<file path="src/rtl/dff_bank_arbiter.sv">
// Two-writer register bank with a round-robin grant FSM and a registered read port.
// Each grant lasts one cycle; the write commits on the edge that ends it.
module dff_bank_arbiter #(
    parameter int WIDTH = 8,
    parameter int DEPTH = 4,
    localparam int ADDR_W = (DEPTH > 1) ? $clog2(DEPTH) : 1
) (
    input  logic              Clk,
    input  logic              Reset,
    input  logic              Req0,
    input  logic [ADDR_W-1:0] Addr0,
    input  logic [WIDTH-1:0]  D0,
    output logic              Gnt0,
    input  logic              Req1,
    input  logic [ADDR_W-1:0] Addr1,
    input  logic [WIDTH-1:0]  D1,
    output logic              Gnt1,
    input  logic [ADDR_W-1:0] RdAddr,
    output logic [WIDTH-1:0]  Q,
    output logic              Busy
);

    typedef enum logic [1:0] {IDLE, SERVE0, SERVE1} state_t;

    state_t           state_q, state_d;
    logic             prio_q, prio_d;
    logic             gnt0_q, gnt0_d;
    logic             gnt1_q, gnt1_d;
    logic             busy_q, busy_d;
    logic [WIDTH-1:0] q_q, q_d;
    logic [WIDTH-1:0] bank_q [DEPTH];
    logic [WIDTH-1:0] bank_d [DEPTH];

    always_comb begin
        prio_d = prio_q;
        bank_d = bank_q;
        state_d = IDLE;
        q_d = '0;

        // Out-of-range addresses match no entry: write dropped, read returns 0.
        if (state_q == SERVE0 && Req0) begin
            prio_d = 1'b1;
            for (int i = 0; i < DEPTH; i++) begin
                if (Addr0 == ADDR_W'(i)) bank_d[i] = D0;
            end
        end
        if (state_q == SERVE1 && Req1) begin
            prio_d = 1'b0;
            for (int i = 0; i < DEPTH; i++) begin
                if (Addr1 == ADDR_W'(i)) bank_d[i] = D1;
            end
        end

        // Selection uses the pointer as updated by this edge's commit.
        if (Req0 && Req1) state_d = prio_d ? SERVE1 : SERVE0;
        else if (Req0)    state_d = SERVE0;
        else if (Req1)    state_d = SERVE1;

        for (int i = 0; i < DEPTH; i++) begin
            if (RdAddr == ADDR_W'(i)) q_d = bank_q[i];
        end

        gnt0_d = (state_d == SERVE0);
        gnt1_d = (state_d == SERVE1);
        busy_d = (state_d != IDLE);
    end

    always_ff @(posedge Clk or posedge Reset) begin
        if (Reset) begin
            state_q <= IDLE;
            prio_q  <= 1'b0;
            gnt0_q  <= 1'b0;
            gnt1_q  <= 1'b0;
            busy_q  <= 1'b0;
            q_q     <= '0;
            for (int i = 0; i < DEPTH; i++) bank_q[i] <= '0;
        end else begin
            state_q <= state_d;
            prio_q  <= prio_d;
            gnt0_q  <= gnt0_d;
            gnt1_q  <= gnt1_d;
            busy_q  <= busy_d;
            q_q     <= q_d;
            for (int i = 0; i < DEPTH; i++) bank_q[i] <= bank_d[i];
        end
    end

    assign Gnt0 = gnt0_q;
    assign Gnt1 = gnt1_q;
    assign Busy = busy_q;
    assign Q    = q_q;

endmodule

</file>
<file path="config.mk">
export PLATFORM = asap7
export DESIGN_NAME = dff_bank_arbiter
export DESIGN_NICKNAME = d
export VERILOG_FILES = /design/src/rtl/dff_bank_arbiter.sv
export SDC_FILE = /design/constraint.sdc
export NUM_CORES = 1
export LEC_CHECK = 0
export BUFFER_PORTS_ARGS = -buffer_cell BUFx2_ASAP7_75t_R
export CORE_ASPECT_RATIO = 0.7
export CORE_MARGIN = 1
export CORE_UTILIZATION = 40
export CORNER = BC
export CTS_CLUSTER_SIZE = 20
export DETAILED_ROUTE_END_ITERATION = 7
export MAX_ROUTING_LAYER = M5
export RECOVER_POWER = 25
export SYNTH_ARGS = -nofsm -noshare
export SYNTH_HDL_FRONTEND = slang
export SYNTH_SLANG_ARGS = --single-unit
</file>
<file path="constraint.sdc">
# times in ps, capacitances in fF
create_clock -name Clk -period 267 [get_ports Clk]
set_input_delay 13.35 -clock Clk [delete_from_list [all_inputs] [get_ports Clk]]
set_output_delay 13.35 -clock Clk [all_outputs]
set_load 0.5 [all_outputs]
</file>
==> summary.md, run 1 <==
| Metric | Value |
|---|---|
| Max FO, Critical Path | `16` |
| Cell taking the most area after synthesis | `DFFASRHQNx1` |
| Post-Syn Instances | `250` |
| RSZ-0062 raised after global routing | `false` |
| GRT Total Usage | `9.97%` |
| Top_reg_cell synth | `DFFASRHQNx1` |
| Synth top area share | `44.0%` |
| Layout Skew | `2.53 ps` |
| Detailed-placement wirelength estimate | `544 microns` |
| Share of layout cells above drive strength 1 | `38.0%` |
| Final hold vios | `0` |
| Status | `complete, no violations` |
| Post_cts resized | `0` |
| Yosys reg bits | `44` |
| Initial Utilization | `41.7%` |
| Xor/xnor share of the synthesized area | `0%` |
| Post-route clock period utilization | `80.1%` |
| Pwr Density | `19000 mW/mm^2` |
| Non-Filler Instances | `408` |
| IO Pins | `37` |
| Mapped Area | `37.9 sq um` |
| Rows | `29` |
| Core area | `90.9 sq um` |
| Area contributors post-synth | `DFFASRHQNx1 (44%), OA22x2 (9.6%), AO21x1 (9.5%)` |
| Inserted Clock Buffers | `5` |
| Worst-path clk slew | `19 ps` |
| Avg Vias per Cell | `6.76` |
| Adder-Cell Fraction of Synth Area | `0%` |
| Syn_area_per_cell | `0.152 sq um` |
| Number of diodes | `0` |
| Post-route ant nets | `0` |
| Top cells by count, synth | `DFFASRHQNx1 (44), AO21x1 (41), INVx1 (32), NOR2x1 (30), OA22x2 (25)` |
| Area Overhead vs Synth | `18.8%` |
| Worst Setup End Kind | `flip-flop` |
| Dpl cells | `376` |
| Sw power | `0.254 mW` |
| Chip Height | `10.1 microns` |
| Post-route setup TNS | `0 ps` |
| Simple-gate share of the synthesized area | `18.9%` |
| Final setup viols | `0` |
| # DRC | `0` |
| Wl on M2 | `352 microns` |
| Maxcap violations | `0` |
| Internal | `0.603 mW` |
| Total Power | `0.858 mW` |
| Worst relative slew slack | `48.1%` |
| WP data arrival | `245 ps` |
| Leak | `20.8 nW` |
| Placed Area | `42.5 sq um` |
| Die Area | `138 sq um` |
| Number of clock sinks | `44` |
| Reg-to-reg slack, setup | `53 ps` |
| Largest net degree at the start of global routing | `45` |
| Pins over their slew limit | `0` |
| Root buf cell | `BUFx4` |
| Sequential share of power | `46.9%` |
| Placer Congestion | `0.571` |
| Via count | `2758` |
| Total Wirelength | `820 microns` |
| Clock power share | `18.8%` |
| M3 WL | `381 microns` |
| Number of DRC markers in iteration 0 | `63` |
| Sequential fraction of the synthesis area | `44.0%` |
| Die width | `13.6 microns` |
| Worst skew pair latency | `43 ps` |
| Min cycle time layout | `214 ps` |
| CTS H-tree lvls | `2` |
| Final #Nets | `375` |
| Vias in the first global route | `2539` |
| WL per Instance | `2.01 microns` |
| Total gr overflow | `0` |
| CP required | `298 ps` |
| Clock Path Buffers | `2` |
| F_max | `4680 MHz` |
| WHS | `1.16 ps` |
| Largest family of logic cells by synthesized area | `compound AO/OA/AOI/OAI gates` |
| TritonCTS clock tree | `done` |
| Pre-Repair DR Iteration Count | `4` |
| Worst vdd ir | `4.39 mV` |
| Fin area | `45.1 sq um` |
| Min-Delay Path Class | `input pin to flip-flop` |
| M4 WL post-DR | `66 microns` |
| Startpoint Class | `flip-flop` |
| First-pass GRT wire length | `1280 microns` |
| Switching Share | `29.6%` |
| Top layer in use | `M5` |
| Compound-Gate Fraction of Synth Area | `27.6%` |
| Setup Crit Path Kind | `flip-flop to flip-flop` |
| Asr flop ratio synth | `100%` |
| Buffers on Ports | `36` |
| Most common cell in the netlist | `DFFASRHQNx1` |
| Logic pwr share | `34.3%` |
| Worst slew pin tran | `166 ps` |
| Yosys cell types | `26` |
| Yosys warnings | `1` |
-- per-layer routing --
| metal | GRT usage, % | up-vias |
|---|---|---|
| M7 | - | - |
| M6 | - | 0 |
| M5 | 1.79 | 0 |
| M4 | 2.09 | 23 |
| M3 | 14.8 | 150 |
| M2 | 18.6 | 1555 |
| M1 | - | 1030 |
-- critical path: stages (launching register included) --
cell	delay (ps)
DFFASRHQNx1	82
INVx11	15
AND5x2	51
OR2x2	23
AO22x2	15
BUFx2	13
-- layout by cell type, fill, tap and decap left out --
master	count
OA21x2	9
INVx4	1
AND4x1	2
DFFASRHQNx1	44
BUFx4	5
INVx3	1
OR2x2	2
OA22x2	25
AND5x2	7
BUFx12	1
AO21x1	41
INVx2	2
NAND2x1	11
AO22x2	1
AND2x2	8
OA211x2	8
AND5x1	1
INVx11	1
BUFx2	62
TIEHIx1	44
INVx1	32
NOR2x1	30
OR5x1	3
OAI21x1	1
AO221x1	6
AOI21x1	2
-- metrics by stage --
step	setup slack, ps	util (%)
6_report	53.2	49.6
5_1_grt	47.7	49.6
4_1_cts	54.3	49.6
3_5_place_dp	68.6	46.7
3_3_place_gp	70.5	46.7
2_1_floorplan	100	-
-- flip-flops by register name (all words and copies together) (netlist names) --
signal and cells:
Gnt0 1, prio_q 1, Busy 1, bank_q 32
Q 8, Gnt1 1
-- final timing paths --
kind | from | to | depth (start not counted)
hold reg to reg | prio_q$_DFF_PP0_ | prio_q$_DFF_PP0_ | 2
hold / removal | D0[3] | bank_q[11]$_DFF_PP0_ | 3
setup / recovery | Gnt0$_DFF_PP0_ | bank_q[19]$_DFF_PP0_ | 5
min in group asynchronous | Reset | bank_q[30]$_DFF_PP0_ | 5
setup reg to reg | Gnt0$_DFF_PP0_ | bank_q[19]$_DFF_PP0_ | 5
max in group asynchronous | Reset | bank_q[20]$_DFF_PP0_ | 5
-- power by group through the flow --
stage / clock [mW] / sequential, mW / combinational, mW
after floorplan: 0 / 0.401 / 0.250
after global placement: 0 / 0.409 / 0.283
after detailed placement: 0 / 0.409 / 0.285
after CTS: 0.164 / 0.402 / 0.295
after global routing: 0.171 / 0.406 / 0.309
final: 0.161 / 0.402 / 0.294
-- final cells by class --
class	instances	area, sq um
repair buffers	61	4.45
clock inverters	1	0.0729
clock buffers	7	0.816
well taps	58	1.69
flip-flops and latches	44	16.7
tie cells	44	1.92
fillers	505	45.9
multi-input cells	157	17.6
inverters	36	1.79
-- cell families (layout without fill, tap and decap cells) --
kind of cell           Yosys count  count (layout)
AOI/OAI and AO/OA               93              93
buffers and inverters           48             105
DFF                             44              44
other                            1              44
and+or+nand+nor                 64              64
-- repair_timing --
item                                   in CTS  in global routing
endpoints found under the hold margin      86                  1
setup endpoints to repair                   0                  0
setup buffers                               0                  0
hold buffers                               23                  1
(Power assumes the default switching activity.)
==> run 2, diff against run 1 <==
Clock period 267 ps to 190 ps, I/O delays scaled along.
==> summary.md, run 2 (synthesis gave the netlist of run 1 again) <==
| Metric | Value |
|---|---|
| Worst skew pair latency | `43 ps (about the same)` |
| Wl on M2 | `360 microns (+2.3%)` |
| First-pass GRT wire length | `1320 microns (+3.1%)` |
| Post-route ant nets | `0 (unchanged)` |
| Inserted Clock Buffers | `5 (unchanged)` |
| # DRC | `0 (unchanged)` |
| Post-route setup TNS | `0 ps (unchanged)` |
| Die Area | `138 sq um (unchanged)` |
| Layout Skew | `2.30 ps (-0.234 ps)` |
| Reg with most FFs | `bank_q` |
| Most common cell after layout, fill and taps aside | `BUFx2` |
| RSZ-0062 raised after global routing | `false` |
| Min cycle time layout | `186 ps (-27.6 ps)` |
| Worst-path clk slew | `20 ps (about the same)` |
| Pins over their slew limit | `0 (unchanged)` |
| M3 WL | `395 microns (+3.7%)` |
| Min-Delay Path Class | `input pin to flip-flop` |
| IO Pins | `37 (unchanged)` |
| Total Wirelength | `853 microns (+4.0%)` |
| Area Overhead vs Synth | `23.9%` |
| Root buf cell | `BUFx4` |
| Chip Height | `10.1 microns (unchanged)` |
| Placer Congestion | `0.578 (+1.3%)` |
| Number of diodes | `0 (unchanged)` |
| Initial Utilization | `41.7% (unchanged)` |
| M4 WL post-DR | `79 microns (+20%)` |
| CP required | `221 ps (-77 ps)` |
| Post_cts resized | `0 (unchanged)` |
| CP max stage delay | `68 ps (-14 ps)` |
| Detailed-placement wirelength estimate | `558 microns (+2.6%)` |
| Most frequent cells in the layout | `BUFx2 (71), DFFASRHQNx1 (44), TIEHIx1 (44), AO21x1 (41), INVx1 (32)` |
| Rows | `29 (unchanged)` |
| Buffers on Ports | `36 (unchanged)` |
| Avg Vias per Cell | `6.82 (+0.87%)` |
| TritonCTS clock tree | `done` |
| Number of clock sinks | `44 (unchanged)` |
| WP data arrival | `217 ps (-27 ps)` |
| F_max | `5370 MHz (+15%)` |
| Worst-path cell chain | `INVx4 -> AND5x2 -> AO21x1 -> OA22x2 -> BUFx2` |
| Largest net degree at the start of global routing | `45 (unchanged)` |
| Final #Nets | `397 (+5.9%)` |
| Pwr Density | `26100 mW/mm^2 (+37%)` |
| Fill cells | `514 (+1.8%)` |
| Via count | `2932 (+6.3%)` |
| Clock Path Buffers | `2 (unchanged)` |
| Vias in the first global route | `2693 (+6.1%)` |
| Final setup viols | `0 (unchanged)` |
| Maxcap violations | `0 (unchanged)` |
| Worst vdd ir | `6.11 mV (+39%)` |
| Post-route clock period utilization | `98.0% (+18 points)` |
| Worst Setup End Kind | `flip-flop` |
| Die width | `13.6 microns (unchanged)` |
| Core area | `90.9 sq um (unchanged)` |
| Total gr overflow | `0 (unchanged)` |
| Leak | `22.6 nW (+8.8%)` |
| WL per Instance | `1.98 microns (-1.3%)` |
| Max FFs per register | `32 (unchanged)` |
| Number of DRC markers in iteration 0 | `85 (+35%)` |
| Max FO, Critical Path | `9 (-7)` |
| Worst path slowest cell | `DFFASRHQNx1` |
| GRT Total Usage | `10.1% (+0.17 points)` |
| Startpoint Class | `flip-flop` |
| Share of layout cells above drive strength 1 | `41.7% (+3.7 points)` |
| Worst slew pin tran | `165 ps (-1.37 ps)` |
| Status | `complete, no violations` |
| Worst relative slew slack | `48.5% (+0.43 points)` |
| Pre-Repair DR Iteration Count | `4 (unchanged)` |
| Setup Crit Path Kind | `flip-flop to flip-flop` |
| Total Power | `1.23 mW (+43%)` |
| Final hold vios | `0 (unchanged)` |
| CTS H-tree lvls | `2 (unchanged)` |
## run 2: path summary, 6_finish.rpt
check / from / to / slack (ps) / cells after the start
setup / recovery: Gnt1$_DFF_PP0_ / bank_q[21]$_DFF_PP0_ / 4 / 5
hold / removal: Req1 / Busy$_DFF_PP0_ / 2 / 3
setup reg to reg: Gnt1$_DFF_PP0_ / bank_q[21]$_DFF_PP0_ / 4 / 5
hold reg to reg: prio_q$_DFF_PP0_ / prio_q$_DFF_PP0_ / 51 / 2
max in group asynchronous: Reset / Busy$_DFF_PP0_ / 133 / 4
min in group asynchronous: Reset / Q[6]$_DFF_PP0_ / 17 / 4
## run 2: metrics by stage
step / hold slack (ps) / std cells / util [%] / setup slack, ps / instance area [sq um]
after floorplan: 12.9 / 293 / - / 23.4 / 39.8
after global placement: 29.6 / 380 / 47.2 / 14.4 / 42.9
after detailed placement: 30.5 / 380 / 47.2 / 15.2 / 42.9
after CTS: 0.987 / 422 / 50.9 / 2.83 / 46.3
after global routing: 1.51 / 430 / 51.7 / 0.483 / 47.0
final: 1.75 / 430 / 51.7 / 3.72 / 47.0
## run 2: repair_timing
action | in CTS | in global routing
hold buffers | 34 | 0
setup endpoints to repair | 0 | 2
setup buffers | 0 | 8
endpoints found under the hold margin | 66 | 0
## run 2: routing by layer
metal | track usage [%] | share of wire (%) | vias up
M3 | 14.9 | 46 | 179
M6 | - | 0 | 0
M7 | - | 0 | -
M5 | 1.63 | 2.1 | 0
M2 | 19.0 | 42 | 1656
M1 | - | - | 1074
M4 | 2.39 | 9.3 | 23
## run 2: critical path: cells and delay by family, from the launching register on
kind	cells	cell delay [ps]
simple gates	1	39
flops	1	68
buf+inv	2	32
compound gates	2	33
## run 2: power breakdown
part           total (mW)  switching, mW  internal, mW
clock network       0.231          0.126         0.105
registers           0.563         0.0741         0.488
logic               0.434          0.171         0.263
## run 2: area by class of cell
cell class | instances | area, sq um | share of cell area, %
multi-input combinational | 157 | 17.6 | 37.5
sequential | 44 | 16.7 | 35.5
timing repair buffer | 83 | 6.40 | 13.6
tie | 44 | 1.92 | 4.09
inverter | 36 | 1.79 | 3.81
tap | 58 | 1.69 | 3.60
clock buffer | 6 | 0.744 | 1.58
clock inverter | 2 | 0.160 | 0.341
